`src/rtl/decoder_pkg.sv`:
```
// decoder_pkg: shared opcode, funct7 and ALU constants plus the
// control FSM state encoding used by alu_op_decode and ctrl_fsm.
package decoder_pkg;

    localparam logic [6:0] RALU    = 7'b0110011;
    localparam logic [6:0] IALU    = 7'b0010011;
    localparam logic [6:0] ILOAD   = 7'b0000011;
    localparam logic [6:0] SSTORE  = 7'b0100011;

    localparam logic [6:0] F7_BASE = 7'b0000000;
    localparam logic [6:0] F7_ALT  = 7'b0100000;
    localparam logic [6:0] F7_MEXT = 7'b0000001;

    localparam logic [4:0] ALU_ADD = 5'd0;

    typedef enum logic [2:0] {
        DECODE,
        MEM_WAIT,
        LOAD_WB,
        MULDIV,
        TRAP
    } state_t;

endpackage

```
`src/rtl/alu_op_decode.sv`:
```
// alu_op_decode: combinational opcode/funct3/funct7 decode.
// Ports: opcode, funct3, funct7 in; alu_op, shifti, imm, legal,
//        is_mem, is_store, is_mop out.
module alu_op_decode
    import decoder_pkg::*;
#(
    parameter int ALUOP_W = 5,
    parameter int EN_MEXT = 1
) (
    input  logic [6:0]         opcode,
    input  logic [2:0]         funct3,
    input  logic [6:0]         funct7,
    output logic [ALUOP_W-1:0] alu_op,
    output logic               shifti,
    output logic               imm,
    output logic               legal,
    output logic               is_mem,
    output logic               is_store,
    output logic               is_mop
);

    // Native 5-bit encoding {mext, funct3, alt}, resized to ALUOP_W.
    logic [4:0] op5;

    always_comb begin
        op5      = 5'd0;
        shifti   = 1'b0;
        imm      = 1'b0;
        legal    = 1'b0;
        is_mem   = 1'b0;
        is_store = 1'b0;
        is_mop   = 1'b0;
        case (opcode)
            RALU: begin
                if (funct7 == F7_BASE || funct7 == F7_ALT) begin
                    op5   = {1'b0, funct3, funct7[5]};
                    legal = 1'b1;
                end else if (EN_MEXT != 0 && funct7 == F7_MEXT) begin
                    op5    = {1'b1, funct3, 1'b0};
                    legal  = 1'b1;
                    is_mop = 1'b1;
                end
            end
            IALU: begin
                imm   = 1'b1;
                legal = 1'b1;
                // Only shifts use funct7[5] (srai vs srli); for the
                // other immediates those bits belong to the constant.
                if (funct3 == 3'b001 || funct3 == 3'b101) begin
                    op5    = {1'b0, funct3, funct7[5]};
                    shifti = 1'b1;
                end else begin
                    op5 = {1'b0, funct3, 1'b0};
                end
            end
            ILOAD: begin
                op5    = ALU_ADD;
                imm    = 1'b1;
                is_mem = 1'b1;
                legal  = (funct3 == 3'b000) || (funct3 == 3'b001) ||
                         (funct3 == 3'b010) || (funct3 == 3'b100) ||
                         (funct3 == 3'b101);
            end
            SSTORE: begin
                op5      = ALU_ADD;
                imm      = 1'b1;
                is_mem   = 1'b1;
                is_store = 1'b1;
                legal    = (funct3 == 3'b000) || (funct3 == 3'b001) ||
                           (funct3 == 3'b010);
            end
            default: begin
                legal = 1'b0;
            end
        endcase
    end

    assign alu_op = ALUOP_W'(op5);

endmodule

```
`src/rtl/ctrl_fsm.sv`:
```
// ctrl_fsm: multi-cycle control unit (decode, load/store, M-ops, trap).
// Ports: clock, reset, instr_valid, opcode, funct3, funct7, mem_ready in;
//        AluOp, regw, incr, imm, shifti, memr, memw, memsize, wbsel,
//        busy, fault out.
module ctrl_fsm
    import decoder_pkg::*;
#(
    parameter int ALUOP_W     = 5,
    parameter int EN_MEXT     = 1,
    parameter int MULDIV_LAT  = 4,
    parameter int MEM_TIMEOUT = 16
) (
    input  logic               clock,
    input  logic               reset,
    input  logic               instr_valid,
    input  logic [6:0]         opcode,
    input  logic [2:0]         funct3,
    input  logic [6:0]         funct7,
    input  logic               mem_ready,
    output logic [ALUOP_W-1:0] AluOp,
    output logic               regw,
    output logic               incr,
    output logic               imm,
    output logic               shifti,
    output logic               memr,
    output logic               memw,
    output logic [2:0]         memsize,
    output logic               wbsel,
    output logic               busy,
    output logic               fault
);

    localparam logic [7:0] TO_LAST = 8'(MEM_TIMEOUT - 1);
    localparam logic [7:0] MD_INIT = 8'(MULDIV_LAT - 1);

    logic [ALUOP_W-1:0] d_aluop;
    logic               d_shifti;
    logic               d_imm;
    logic               d_legal;
    logic               d_mem;
    logic               d_store;
    logic               d_mop;

    state_t             state;
    logic [7:0]         cnt;
    logic               ld_q;
    logic [ALUOP_W-1:0] mop_q;
    logic [2:0]         size_q;

    alu_op_decode #(
        .ALUOP_W (ALUOP_W),
        .EN_MEXT (EN_MEXT)
    ) u_dec (
        .opcode   (opcode),
        .funct3   (funct3),
        .funct7   (funct7),
        .alu_op   (d_aluop),
        .shifti   (d_shifti),
        .imm      (d_imm),
        .legal    (d_legal),
        .is_mem   (d_mem),
        .is_store (d_store),
        .is_mop   (d_mop)
    );

    // One counter serves both the memory timeout (counts up)
    // and the M-op latency (counts down).
    always_ff @(posedge clock) begin
        if (reset) begin
            state  <= DECODE;
            cnt    <= 8'd0;
            ld_q   <= 1'b0;
            mop_q  <= '0;
            size_q <= 3'd0;
        end else begin
            case (state)
                DECODE: begin
                    if (instr_valid) begin
                        if (!d_legal) begin
                            state <= TRAP;
                        end else if (d_mem) begin
                            state  <= MEM_WAIT;
                            cnt    <= 8'd0;
                            ld_q   <= !d_store;
                            size_q <= funct3;
                        end else if (d_mop) begin
                            state <= MULDIV;
                            cnt   <= MD_INIT;
                            mop_q <= d_aluop;
                        end
                    end
                end
                MEM_WAIT: begin
                    cnt <= cnt + 8'd1;
                    if (mem_ready) begin
                        state <= ld_q ? LOAD_WB : DECODE;
                    end else if (cnt == TO_LAST) begin
                        state <= TRAP;
                    end
                end
                LOAD_WB: begin
                    state <= DECODE;
                end
                MULDIV: begin
                    if (cnt == 8'd0) begin
                        state <= DECODE;
                    end else begin
                        cnt <= cnt - 8'd1;
                    end
                end
                TRAP: begin
                    state <= TRAP;
                end
                default: begin
                    state <= TRAP;
                end
            endcase
        end
    end

    // Outputs depend on the live instruction in DECODE, and reset
    // must silence them in the same cycle, so they are combinational.
    always_comb begin
        AluOp   = '0;
        regw    = 1'b0;
        incr    = 1'b0;
        imm     = 1'b0;
        shifti  = 1'b0;
        memr    = 1'b0;
        memw    = 1'b0;
        memsize = 3'd0;
        wbsel   = 1'b0;
        busy    = 1'b0;
        fault   = 1'b0;
        if (!reset) begin
            case (state)
                DECODE: begin
                    if (instr_valid && d_legal) begin
                        AluOp  = d_aluop;
                        imm    = d_imm;
                        shifti = d_shifti;
                        if (d_mem) begin
                            memr    = !d_store;
                            memw    = d_store;
                            memsize = funct3;
                        end else if (!d_mop) begin
                            regw = 1'b1;
                            incr = 1'b1;
                        end
                    end
                end
                MEM_WAIT: begin
                    busy    = 1'b1;
                    AluOp   = ALUOP_W'(ALU_ADD);
                    imm     = 1'b1;
                    memr    = ld_q;
                    memw    = !ld_q;
                    memsize = size_q;
                    incr    = mem_ready && !ld_q;
                end
                LOAD_WB: begin
                    busy  = 1'b1;
                    regw  = 1'b1;
                    wbsel = 1'b1;
                    incr  = 1'b1;
                end
                MULDIV: begin
                    busy  = 1'b1;
                    AluOp = mop_q;
                    regw  = (cnt == 8'd0);
                    incr  = (cnt == 8'd0);
                end
                TRAP: begin
                    // busy still reflects "not in DECODE" here.
                    busy  = 1'b1;
                    fault = 1'b1;
                end
                default: begin
                    busy = 1'b1;
                end
            endcase
        end
    end

endmodule

```
`config.mk`:
```
export PLATFORM = ihp-sg13g2
export DESIGN_NAME = ctrl_fsm
export DESIGN_NICKNAME = d
export VERILOG_FILES = /design/src/rtl/decoder_pkg.sv /design/src/rtl/alu_op_decode.sv /design/src/rtl/ctrl_fsm.sv
export SDC_FILE = /design/constraint.sdc
export NUM_CORES = 1
export LEC_CHECK = 0
export ABC_AREA = 1
export BUFFER_PORTS_ARGS = -buffer_cell sg13g2_buf_4
export CORE_AREA = 18 18 99 102
export CTS_BUF_LIST = sg13g2_buf_8 sg13g2_buf_16
export CTS_CLUSTER_DIAMETER = 50
export CTS_CLUSTER_SIZE = 6
export DETAILED_ROUTE_END_ITERATION = 8
export DIE_AREA = 0 0 117 120
export SYNTH_ARGS = -nofsm -noshare
export SYNTH_HDL_FRONTEND = slang
export SYNTH_SLANG_ARGS = --single-unit
```
`constraint.sdc`:
```
create_clock -name clock -period 4.2 [get_ports clock]
set_clock_uncertainty 0.2 [all_clocks]
set_input_delay 0.21 -clock clock [delete_from_list [all_inputs] [get_ports clock]]
set_output_delay 0.21 -clock clock [all_outputs]
set_load 0.05 [all_outputs]
```
==> results of run 1 <==
cells in the final DEF (no fill, tap or decap), types with 2 or more instances in the layout:
cell type	synthesis	layout
sg13g2_inv_2	2	2
sg13g2_nand2_1	42	42
sg13g2_buf_8	0	5
sg13g2_nor3_1	5	5
sg13g2_nand3_1	21	21
sg13g2_a21oi_1	20	20
sg13g2_xnor2_1	5	5
sg13g2_dfrbpq_1	20	20
sg13g2_nor3_2	4	4
sg13g2_tiehi	1	20
sg13g2_or2_1	3	3
sg13g2_nor4_1	4	4
sg13g2_a22oi_1	2	2
sg13g2_buf_1	2	6
sg13g2_nand2b_1	4	4
sg13g2_o21ai_1	23	23
sg13g2_inv_1	29	29
sg13g2_nor2_1	16	16
sg13g2_and3_1	2	2
sg13g2_nor2_2	6	6
sg13g2_nand2_2	3	3
sg13g2_buf_4	0	37
sg13g2_and2_1	2	2
sg13g2_xor2_1	2	2
layout make-up:
cell class	instances	share of cell area
Tie cell	20	0.0408
Inverter	32	0.0515
Timing Repair Buffer	43	0.163
Clock buffer	5	0.0331
Multi-Input combinational cell	169	0.436
Sequential cell	20	0.275
routing by layer:
| layer | vias to the layer above | routed length (um) |
|---|---|---|
| Metal1 | 866 | - |
| Metal2 | 694 | 2990 |
| Metal3 | 10 | 2770 |
| Metal4 | 0 | 102 |
| Metal5 | - | 0 |
worst max-delay path: cells and delay by family:
kind	cells	cell delay [ns]
buffers and inverters	3	0.29
AND/OR/NAND/NOR	7	0.81
AO/OA/AOI/OAI	1	0.17
stage by stage:
stage               std cells  power [W]  setup slack [ns]  instance area (um2)
floorplan                 245   0.000306              2.30                 2890
global placement          284   0.000331              2.33                 3440
detailed placement        284   0.000331              2.31                 3440
CTS                       289   0.000471              2.30                 3560
global route              289   0.000486              2.13                 3560
finish                    289   0.000469              2.30                 3560
sequential cells by signal, summed over array words and instances (netlist names):
name,flops
cnt,8
ld_q,1
mop_q,5
size_q,3
state,3
cell families after synthesis:
kind of cell	synth area share
and+or+nand+nor	0.372
DFF	0.356
AOI/OAI and AO/OA	0.154
xor gates and xnor gates	0.0369
other	0.00264
buffers and inverters	0.0784
report_power, final:
part | switching [W] | internal [W]
logic | 0.0000373 | 0.0000241
registers | 0.00000355 | 0.000264
clock network | 0.0000520 | 0.0000877
total | 0.0000929 | 0.000376
worst min path at each step:
stage	slack, ns	end	from
after floorplan	0.06	mop_q[0]	mop_q[0]
after global placement	0.08	mop_q[0]	mop_q[0]
after detailed placement	0.09	mop_q[0]	mop_q[0]
after CTS	0.05	size_q[1]	funct3[1]
after global routing	0.06	size_q[1]	funct3[1]
final	0.06	size_q[1]	funct3[1]
==> impl_metrics.xml, run 1 <==
<?xml version="1.0" encoding="UTF-8"?>
<metrics>
  <group name="status">
    <metric name="outcome" unit="">finished clean</metric>
  </group>
  <group name="placement">
    <metric name="detailed_place_hpwl" unit="um">4940</metric>
    <metric name="number_of_buffers_added_on_ports" unit="">37</metric>
    <metric name="finalWeightedCongestion" unit="">0.534</metric>
  </group>
  <group name="yosys">
    <metric name="synthesis.yosys.warnings" unit="">1</metric>
    <metric name="ys.flop_type" unit="">sg13g2_dfrbpq_1</metric>
    <metric name="yosysUniqueCellTypes" unit="">29</metric>
    <metric name="synth.area.top_cells" unit="">sg13g2_dfrbpq_1 (36%), sg13g2_nand2_1 (11%), sg13g2_o21ai_1 (7.6%)</metric>
    <metric name="synth.avg_cell_area" unit="um2">12.2</metric>
    <metric name="ff_latch_count_synth" unit="">20</metric>
    <metric name="synth_top_area_cell" unit="">sg13g2_dfrbpq_1</metric>
    <metric name="synth_seq_area_share" unit="">0.356</metric>
    <metric name="postSynthCellCount" unit="">226</metric>
    <metric name="yosys.cell_count.top_type" unit="">sg13g2_nand2_1</metric>
    <metric name="ys_top_cells_by_count" unit="">sg13g2_nand2_1 (42), sg13g2_inv_1 (29), sg13g2_o21ai_1 (23), sg13g2_nand3_1 (21)</metric>
    <metric name="synth.cell_area" unit="um2">2750</metric>
    <metric name="synth.top_cell.area_share" unit="">0.356</metric>
  </group>
  <group name="grt">
    <metric name="grt_most_used_layer" unit="">Metal2</metric>
    <metric name="grt_first_pass_wirelength" unit="um">9530</metric>
    <metric name="use_metal4" unit="">0</metric>
    <metric name="globalRoutemetal2Util" unit="">0.147</metric>
    <metric name="antenna_found_initial" unit="">0</metric>
    <metric name="grt_start_max_net_pins" unit="">9</metric>
    <metric name="grtUsageTotal" unit="">0.0606</metric>
    <metric name="grt_pass1_vias" unit="">1661</metric>
    <metric name="global_route.overflow_total" unit="">0</metric>
    <metric name="metal3_usage" unit="">0.102</metric>
  </group>
  <group name="setup_path">
    <metric name="crit_path_start_kind" unit="">primary input</metric>
    <metric name="timing.rr.start" unit="">state[0]</metric>
    <metric name="critical_path.startpoint" unit="">opcode[2]</metric>
    <metric name="path_max_fanout" unit="">6</metric>
    <metric name="timing.critical_path.to_type" unit="">output pin</metric>
    <metric name="reg_to_reg_slack_setup" unit="ns">2.47</metric>
    <metric name="worst_setup_path_endpoint" unit="">AluOp[3]</metric>
    <metric name="criticalPathCategory" unit="">in -&gt; out</metric>
    <metric name="timing.critical_path.required" unit="ns">3.79</metric>
    <metric name="cpPeakStageDelay" unit="ns">0.21</metric>
    <metric name="r2r.worst_path.cells" unit="">11</metric>
    <metric name="crit-reg2reg-capture" unit="">cnt[7]</metric>
    <metric name="cp_slowest_cell" unit="">sg13g2_nand3_1</metric>
    <metric name="path_cells" unit="">buf_4 -&gt; nor2_2 -&gt; nand3_1 -&gt; nor4_2 -&gt; nand2_2 -&gt; inv_2 -&gt; nor2_2 -&gt; nand2_2 -&gt; nand3_1 -&gt; o21ai_1 -&gt; buf_4</metric>
    <metric name="worstPathArrival" unit="ns">1.49</metric>
  </group>
  <group name="clocking">
    <metric name="cts-buffers-inserted" unit="">5</metric>
    <metric name="source_to_sink_clock_delay_at_the_later_pin_of_the_worst_skew_pair" unit="ns">0.14</metric>
    <metric name="number_of_buffers_inserted_to_repair_setup_after_cts" unit="">0</metric>
    <metric name="ctsHtreeMaxLevel" unit="">2</metric>
    <metric name="cts-resized-gates" unit="">0</metric>
    <metric name="cts_tree" unit="">done</metric>
    <metric name="clk_pin_slew_worst_paths" unit="ns">0.03</metric>
    <metric name="cts.root.buffer_cell" unit="">sg13g2_buf_8</metric>
    <metric name="max-clock-path-buffers" unit="">2</metric>
    <metric name="clkSinkCount" unit="">20</metric>
    <metric name="hold_buffers" unit="">0</metric>
  </group>
  <group name="sta">
    <metric name="layout_min_cycle_time" unit="ns">1.90</metric>
    <metric name="final-setup-viol-count" unit="">0</metric>
    <metric name="maxClockFrequency" unit="GHz">0.527</metric>
    <metric name="final.period_utilization" unit="">0.452</metric>
    <metric name="worst_pin_slew" unit="ns">0.243</metric>
    <metric name="setup_total_negative_slack" unit="ns">0</metric>
    <metric name="finalHoldViolCount" unit="">0</metric>
    <metric name="timing.slew.headroom" unit="">0.903</metric>
    <metric name="fanout_violations" unit="">0</metric>
    <metric name="grt_setup_unrepaired" unit="">false</metric>
    <metric name="hold_ws" unit="ns">0.0602</metric>
    <metric name="timing.final.max_slew_violations" unit="">0</metric>
  </group>
  <group name="final_layout">
    <metric name="num-nets-final" unit="">312</metric>
    <metric name="finish.utilization" unit="">0.556</metric>
    <metric name="antenna_cells_inserted" unit="">0</metric>
    <metric name="final_layout_size_suffix_gt1_frac" unit="">0.204</metric>
    <metric name="fillers" unit="">412</metric>
    <metric name="multi_input_comb_area" unit="um2">1550</metric>
    <metric name="area_growth_syn_to_fin" unit="%">29.2</metric>
    <metric name="final-seq-area" unit="um2">980</metric>
  </group>
  <group name="detailed_routing">
    <metric name="antenna_violating_nets_post_route" unit="">0</metric>
    <metric name="num_vias" unit="">1570</metric>
    <metric name="viasPerCell" unit="">5.43</metric>
    <metric name="routed_wire_length_per_instance" unit="um">20.3</metric>
    <metric name="drc_violations_left" unit="">0</metric>
    <metric name="drt_iter0_drc" unit="">58</metric>
    <metric name="detail_route.wirelength" unit="um">5860</metric>
    <metric name="drtPass1Iterations" unit="">4</metric>
  </group>
  <group name="hold_path">
    <metric name="hold-path-cell-count" unit="">3</metric>
    <metric name="worstHoldPathType" unit="">in -&gt; reg</metric>
  </group>
  <group name="floorplanning">
    <metric name="die_area" unit="um2">14000</metric>
    <metric name="placementRows" unit="">21</metric>
    <metric name="well_tap_count" unit="">0</metric>
    <metric name="die_y" unit="um">120</metric>
    <metric name="io_pins" unit="">38</metric>
    <metric name="placeableCoreArea" unit="um2">6400</metric>
    <metric name="initial_utilization" unit="">0.430</metric>
    <metric name="die_width" unit="um">117</metric>
  </group>
  <group name="job">
    <metric name="cap_violations" unit="">0</metric>
  </group>
  <group name="power_and_ir_drop">
    <metric name="p_leak" unit="nW">190</metric>
    <metric name="power_per_standard_cell_area" unit="nW/um2">132</metric>
    <metric name="peakVddDrop" unit="mV">1.76</metric>
  </group>
</metrics>
(Power assumes the default switching activity.)
==> run 2: changes to the inputs <==
--- a/config.mk
+++ b/config.mk
@@ -13,6 +13,7 @@
 export CTS_CLUSTER_SIZE = 6
 export DETAILED_ROUTE_END_ITERATION = 8
 export DIE_AREA = 0 0 117 120
+export PLACE_DENSITY = 0.67
 export SYNTH_ARGS = -nofsm -noshare
 export SYNTH_HDL_FRONTEND = slang
 export SYNTH_SLANG_ARGS = --single-unit
==> constraint.sdc (replaced) <==
create_clock -name clock -period 1.7 [get_ports clock]
set_clock_uncertainty 0.2 [all_clocks]
set_input_delay 0.085 -clock clock [delete_from_list [all_inputs] [get_ports clock]]
set_output_delay 0.085 -clock clock [all_outputs]
set_load 0.05 [all_outputs]
==> impl_metrics.xml, run 2 (same netlist as run 1, synthesis figures left out) <==
<?xml version="1.0" encoding="UTF-8"?>
<metrics>
  <group name="status">
    <metric name="outcome" unit="">finished with violations</metric>
    <metric name="violations" unit="">negative setup slack</metric>
  </group>
  <group name="clocking">
    <metric name="cts.root.buffer_cell" unit="">sg13g2_buf_8</metric>
    <metric name="cts_tree" unit="">done</metric>
    <metric name="cts-buffers-inserted" unit="">5</metric>
    <metric name="clk_pin_slew_worst_paths" unit="ns">0.03</metric>
    <metric name="max-clock-path-buffers" unit="">2</metric>
    <metric name="ctsHtreeMaxLevel" unit="">2</metric>
    <metric name="clkSinkCount" unit="">20</metric>
    <metric name="source_to_sink_clock_delay_at_the_later_pin_of_the_worst_skew_pair" unit="ns">0.14</metric>
  </group>
  <group name="grt">
    <metric name="grtUsageTotal" unit="">0.0626</metric>
    <metric name="grt_pass1_vias" unit="">1715</metric>
    <metric name="global_route.overflow_total" unit="">0</metric>
    <metric name="grt_start_max_net_pins" unit="">9</metric>
    <metric name="grt_first_pass_wirelength" unit="um">9940</metric>
    <metric name="antenna_found_initial" unit="">0</metric>
  </group>
  <group name="setup_path">
    <metric name="crit_path_start_kind" unit="">primary input</metric>
    <metric name="crit_family" unit="">simple AND/OR/NAND/NOR gates</metric>
    <metric name="timing.critical_path.required" unit="ns">1.41</metric>
    <metric name="cp_slowest_cell" unit="">sg13g2_nor4_2</metric>
    <metric name="critPathBufInv" unit="">3</metric>
    <metric name="criticalPathCategory" unit="">in -&gt; out</metric>
    <metric name="path_max_fanout" unit="">5</metric>
    <metric name="cpPeakStageDelay" unit="ns">0.22</metric>
    <metric name="path_cells" unit="">buf_16 -&gt; nor2_2 -&gt; nand3_1 -&gt; nor4_2 -&gt; a21oi_1 -&gt; inv_1 -&gt; nor2_2 -&gt; nand2_2 -&gt; nand3_1 -&gt; nor2_2 -&gt; nand2_2 -&gt; o21ai_1 -&gt; buf_4</metric>
    <metric name="worstPathArrival" unit="ns">1.42</metric>
    <metric name="timing.critical_path.to_type" unit="">output pin</metric>
    <metric name="critical_path.most_common_cell" unit="">sg13g2_nor2_2</metric>
  </group>
  <group name="sta">
    <metric name="timing.slew.headroom" unit="">0.930</metric>
    <metric name="timing.final.max_slew_violations" unit="">0</metric>
    <metric name="finalHoldViolCount" unit="">0</metric>
    <metric name="worst_pin_slew" unit="ns">0.176</metric>
    <metric name="post-route-worst-setup-slack" unit="ns">-0.00121</metric>
    <metric name="layout_min_cycle_time" unit="ns">1.70</metric>
    <metric name="maxClockFrequency" unit="GHz">0.588</metric>
    <metric name="final.period_utilization" unit="">1.00</metric>
    <metric name="final-setup-viol-count" unit="">2</metric>
    <metric name="setup_total_negative_slack" unit="ns">-0.00170</metric>
    <metric name="fanout_violations" unit="">0</metric>
    <metric name="grt_setup_unrepaired" unit="">true</metric>
  </group>
  <group name="final_layout">
    <metric name="final_layout_size_suffix_gt1_frac" unit="">0.226</metric>
    <metric name="largest_reg_flops" unit="">8</metric>
    <metric name="num-nets-final" unit="">337</metric>
    <metric name="layout_commonest_cell" unit="">sg13g2_nand2_1</metric>
    <metric name="top_regs" unit="">cnt (8), mop_q (5)</metric>
    <metric name="antenna_cells_inserted" unit="">0</metric>
    <metric name="area_growth_syn_to_fin" unit="%">40.1</metric>
    <metric name="registers.top_by_ff_count" unit="">cnt</metric>
    <metric name="finish.utilization" unit="">0.603</metric>
    <metric name="commonest_cells_after_routing_fill_and_taps_aside" unit="">sg13g2_nand2_1 (38), sg13g2_buf_4 (36), sg13g2_inv_1 (29)</metric>
    <metric name="fillers" unit="">367</metric>
    <metric name="final_cell_count_no_fill" unit="">314</metric>
  </group>
  <group name="placement">
    <metric name="detailed_place_hpwl" unit="um">4970</metric>
    <metric name="finalWeightedCongestion" unit="">0.533</metric>
    <metric name="number_of_buffers_added_on_ports" unit="">37</metric>
    <metric name="placedCellCount" unit="">294</metric>
  </group>
  <group name="floorplanning">
    <metric name="placementRows" unit="">21</metric>
    <metric name="die_area" unit="um2">14000</metric>
    <metric name="well_tap_count" unit="">0</metric>
    <metric name="placeableCoreArea" unit="um2">6400</metric>
    <metric name="initial_utilization" unit="">0.430</metric>
    <metric name="die_y" unit="um">120</metric>
    <metric name="io_pins" unit="">38</metric>
    <metric name="die_width" unit="um">117</metric>
  </group>
  <group name="power_and_ir_drop">
    <metric name="power.internal" unit="W">0.000944</metric>
    <metric name="power_per_standard_cell_area" unit="nW/um2">305</metric>
    <metric name="report.power.total" unit="W">0.00118</metric>
    <metric name="clock_power_share" unit="">0.293</metric>
    <metric name="power.share.combinational" unit="">0.146</metric>
    <metric name="peakVddDrop" unit="mV">1.82</metric>
    <metric name="p_sw_frac" unit="">0.199</metric>
    <metric name="seq_power_share" unit="">0.561</metric>
    <metric name="p_leak" unit="nW">181</metric>
    <metric name="power.net_switching" unit="W">0.000234</metric>
  </group>
  <group name="detailed_routing">
    <metric name="drtPass1Iterations" unit="">4</metric>
    <metric name="drt_iter0_drc" unit="">95</metric>
    <metric name="detail_route.wirelength" unit="um">6240</metric>
    <metric name="num_vias" unit="">1733</metric>
    <metric name="metal3RoutedLength" unit="um">2790</metric>
    <metric name="drc_violations_left" unit="">0</metric>
    <metric name="viasPerCell" unit="">5.52</metric>
    <metric name="routed_wire_length_per_instance" unit="um">19.9</metric>
    <metric name="metal2_length" unit="um">3220</metric>
    <metric name="detailroute.wirelength.metal4" unit="um">222</metric>
    <metric name="antenna_violating_nets_post_route" unit="">0</metric>
  </group>
  <group name="hold_path">
    <metric name="worstHoldPathType" unit="">in -&gt; reg</metric>
  </group>
  <group name="job">
    <metric name="cap_violations" unit="">0</metric>
  </group>
</metrics>
run 2: path summary, 6_finish.rpt:
path	cells after the start	from	slack, ns	endpoint
setup / recovery	13	opcode[3]	-0.001	memsize[1]
hold / removal	4	opcode[5]	0.006	ld_q
setup reg to reg	10	state[0]	0.15	cnt[6]
hold reg to reg	1	mop_q[0]	0.08	mop_q[0]
run 2: cell type report:
class	instances	area [um2]	area share
Multi-Input combinational cell	169	1590	0.411
Sequential cell	20	983	0.255
Timing Repair Buffer	68	844	0.219
Inverter	32	183	0.0475
Tie cell	20	145	0.0376
Clock buffer	5	118	0.0306
run 2: per-stage QoR:
step / hold WS (ns) / area, um2 / setup slack [ns]
2_1_floorplan: -0.0547 / 2890 / 0.0514
3_3_place_gp: 0.0767 / 3510 / 0.0472
3_5_place_dp: 0.0770 / 3510 / 0.0371
4_1_cts: 0.0107 / 3710 / 0.0318
5_1_grt: 0.0280 / 3860 / -0.145
6_report: 0.00599 / 3860 / -0.00121
run 2: worst reg2reg max path, stage by stage, from the launching register on:
cell and delay, ns:
sg13g2_dfrbpq_1 0.21, sg13g2_buf_1 0.12, sg13g2_nand2_1 0.12, sg13g2_inv_1 0.14, sg13g2_nor2_1 0.08, sg13g2_nor3_2 0.11
sg13g2_nand2_2 0.08, sg13g2_buf_2 0.12, sg13g2_buf_1 0.12, sg13g2_nand2_1 0.06, sg13g2_a21oi_2 0.07
run 2: power groups by stage:
stage | sequential [W] | combinational (W) | clock (W)
2_1_floorplan | 0.000665 | 0.0000913 | 0
3_3_place_gp | 0.000665 | 0.000156 | 0
3_5_place_dp | 0.000665 | 0.000157 | 0
4_1_cts | 0.000659 | 0.000165 | 0.000353
5_1_grt | 0.000662 | 0.000190 | 0.000372
6_report | 0.000661 | 0.000172 | 0.000345
run 2: layer usage:
metal	GRT usage	share of wire
Metal5	0	0
Metal2	0.156	0.52
Metal4	0	0.036
Metal3	0.102	0.45
run 2: timing repair:
action	4_1_cts	5_1_grt
endpoints found under the setup margin	0	17
hold endpoints to repair	6	0
setup buffers	0	10
gates resized for setup	0	13
hold buffers	5	0
==> run 3: changes to the inputs <==
--- a/config.mk
+++ b/config.mk
@@ -10,10 +10,8 @@
 export CORE_AREA = 18 18 99 102
 export CTS_BUF_LIST = sg13g2_buf_8 sg13g2_buf_16
 export CTS_CLUSTER_DIAMETER = 50
-export CTS_CLUSTER_SIZE = 6
 export DETAILED_ROUTE_END_ITERATION = 8
 export DIE_AREA = 0 0 117 120
-export PLACE_DENSITY = 0.67
 export SYNTH_ARGS = -nofsm -noshare
 export SYNTH_HDL_FRONTEND = slang
 export SYNTH_SLANG_ARGS = --single-unit
==> constraint.sdc (replaced) <==
create_clock -name clock -period 1.6 [get_ports clock]
set_clock_uncertainty 0.2 [all_clocks]
set_input_delay 0.08 -clock clock [delete_from_list [all_inputs] [get_ports clock]]
set_output_delay 0.08 -clock clock [all_outputs]
set_load 0.05 [all_outputs]
==> impl_metrics.xml, run 3 (same netlist as run 1, synthesis figures left out) <==
<?xml version="1.0" encoding="UTF-8"?>
<metrics>
  <group name="final_layout">
    <metric name="finish.utilization" unit="">0.647</metric>
    <metric name="final_layout_size_suffix_gt1_frac" unit="">0.250</metric>
    <metric name="largest_reg_flops" unit="">8</metric>
    <metric name="fillers" unit="">357</metric>
    <metric name="registers.top_by_ff_count" unit="">cnt</metric>
    <metric name="top_regs" unit="">cnt (8), mop_q (5)</metric>
    <metric name="num-nets-final" unit="">359</metric>
    <metric name="area_growth_syn_to_fin" unit="%">50.4</metric>
    <metric name="antenna_cells_inserted" unit="">0</metric>
    <metric name="commonest_cells_after_routing_fill_and_taps_aside" unit="">sg13g2_buf_1 (40), sg13g2_buf_4 (36), sg13g2_nand2_1 (34)</metric>
    <metric name="final_cell_area" unit="um2">4140</metric>
    <metric name="layout_commonest_cell" unit="">sg13g2_buf_1</metric>
  </group>
  <group name="placement">
    <metric name="dpl-instance-area" unit="um2">3590</metric>
    <metric name="detailed_place_hpwl" unit="um">5130</metric>
    <metric name="number_of_buffers_added_on_ports" unit="">37</metric>
    <metric name="finalWeightedCongestion" unit="">0.469</metric>
    <metric name="pre_cts_ws" unit="ns">-0.00498</metric>
  </group>
  <group name="hold_path">
    <metric name="worstHoldPathType" unit="">in -&gt; reg</metric>
    <metric name="hold-path-cell-count" unit="">5</metric>
  </group>
  <group name="clocking">
    <metric name="clkSinkCount" unit="">20</metric>
    <metric name="cts-buffers-inserted" unit="">5</metric>
    <metric name="clk_pin_slew_worst_paths" unit="ns">0.02</metric>
    <metric name="max-clock-path-buffers" unit="">2</metric>
    <metric name="ctsHtreeMaxLevel" unit="">2</metric>
    <metric name="source_to_sink_clock_delay_at_the_later_pin_of_the_worst_skew_pair" unit="ns">0.14</metric>
    <metric name="cts.root.buffer_cell" unit="">sg13g2_buf_8</metric>
    <metric name="cts_tree" unit="">done</metric>
  </group>
  <group name="sta">
    <metric name="grt_setup_unrepaired" unit="">true</metric>
    <metric name="post-route-worst-setup-slack" unit="ns">0.0277</metric>
    <metric name="maxClockFrequency" unit="GHz">0.636</metric>
    <metric name="timing.slew.headroom" unit="">0.909</metric>
    <metric name="final.period_utilization" unit="">0.983</metric>
    <metric name="worst_pin_slew" unit="ns">0.227</metric>
    <metric name="final-setup-viol-count" unit="">0</metric>
    <metric name="finalHoldViolCount" unit="">0</metric>
    <metric name="timing.final.max_slew_violations" unit="">0</metric>
    <metric name="layout_min_cycle_time" unit="ns">1.57</metric>
    <metric name="fanout_violations" unit="">0</metric>
  </group>
  <group name="setup_path">
    <metric name="criticalPathCategory" unit="">in -&gt; out</metric>
    <metric name="worstPathArrival" unit="ns">1.29</metric>
    <metric name="timing.critical_path.to_type" unit="">output pin</metric>
    <metric name="r2r.worst_path.cells" unit="">14</metric>
    <metric name="crit_path_start_kind" unit="">primary input</metric>
    <metric name="timing.critical_path.required" unit="ns">1.32</metric>
    <metric name="path_max_fanout" unit="">5</metric>
  </group>
  <group name="floorplanning">
    <metric name="initial_utilization" unit="">0.430</metric>
    <metric name="well_tap_count" unit="">0</metric>
    <metric name="io_pins" unit="">38</metric>
    <metric name="die_width" unit="um">117</metric>
    <metric name="die_area" unit="um2">14000</metric>
    <metric name="placeableCoreArea" unit="um2">6400</metric>
    <metric name="die_y" unit="um">120</metric>
    <metric name="placementRows" unit="">21</metric>
  </group>
  <group name="detailed_routing">
    <metric name="viasPerCell" unit="">5.41</metric>
    <metric name="detail_route.wirelength" unit="um">6960</metric>
    <metric name="drt_iter0_drc" unit="">113</metric>
    <metric name="routed_wire_length_per_instance" unit="um">20.7</metric>
    <metric name="antenna_violating_nets_post_route" unit="">0</metric>
    <metric name="num_vias" unit="">1818</metric>
    <metric name="drc_violations_left" unit="">0</metric>
    <metric name="drtPass1Iterations" unit="">4</metric>
  </group>
  <group name="job">
    <metric name="cap_violations" unit="">0</metric>
  </group>
  <group name="grt">
    <metric name="antenna_found_initial" unit="">0</metric>
    <metric name="grt_pass1_vias" unit="">1846</metric>
    <metric name="global_route.overflow_total" unit="">0</metric>
    <metric name="grt_start_max_net_pins" unit="">9</metric>
    <metric name="grt_first_pass_wirelength" unit="um">11000</metric>
    <metric name="grtUsageTotal" unit="">0.0701</metric>
  </group>
  <group name="power_and_ir_drop">
    <metric name="peakVddDrop" unit="mV">4.21</metric>
    <metric name="report.power.total" unit="W">0.00128</metric>
    <metric name="power_per_standard_cell_area" unit="nW/um2">308</metric>
    <metric name="p_leak" unit="nW">168</metric>
  </group>
  <group name="status">
    <metric name="outcome" unit="">finished clean</metric>
  </group>
</metrics>
-- run 3: repair_timing --
action                     4_1_cts  5_1_grt
gates resized for setup          4       26
setup buffers                   19       12
setup endpoints to repair        8       26
hold endpoints to repair         7        0
hold buffers                     6        0
pin swaps                        7       26
-- run 3: through the flow --
stage,cells,hold slack (ns),TNS [ns]
global placement,303,0.0478,0
detailed placement,303,0.0470,-0.00498
CTS,333,0.0548,-0.00354
finish,336,0.0753,0
floorplan,245,-0.0597,0
global route,336,0.104,-0.931
-- run 3: power by group --
group	switching, W	internal (W)
Combinational	0.000114	0.0000936
Clock	0.000137	0.000230
Sequential	0.00000624	0.000694
-- run 3: cell type report --
type                       count  area (um2)  area share
clock buffer                   5         118      0.0285
sequential                    20         983       0.237
inverter                      32         189      0.0456
tie                           20         145      0.0350
multi-input combinational    169        1620       0.392
timing repair buffer          90        1090       0.262
-- run 3: worst max-delay path: stages --
cell and delay [ns]:
sg13g2_buf_16 0.06, sg13g2_nor2_2 0.06, sg13g2_nand3_1 0.12, sg13g2_buf_1 0.11
sg13g2_buf_1 0.08, sg13g2_nor3_2 0.09, sg13g2_buf_2 0.12, sg13g2_nand3_1 0.12
sg13g2_nor2_2 0.13, sg13g2_nand2_2 0.07, sg13g2_o21ai_1 0.07, sg13g2_buf_4 0.17
-- run 3: path summary, 6_finish.rpt --
check,start,to,slack [ns]
setup / recovery,opcode[2],memr,0.03
hold / removal,mem_ready,state[1],0.08
setup reg to reg,state[2],cnt[7],0.07
hold reg to reg,mop_q[0],mop_q[0],0.10
-- run 3: routing by layer --
layer   wire (um)  share of wire  GRT usage  up-vias
Metal5          0              0          0        -
Metal1          -              -          -      963
Metal3       2800           0.40      0.102       42
Metal2       3940           0.57      0.190      813
Metal4        211          0.030    0.00105        0
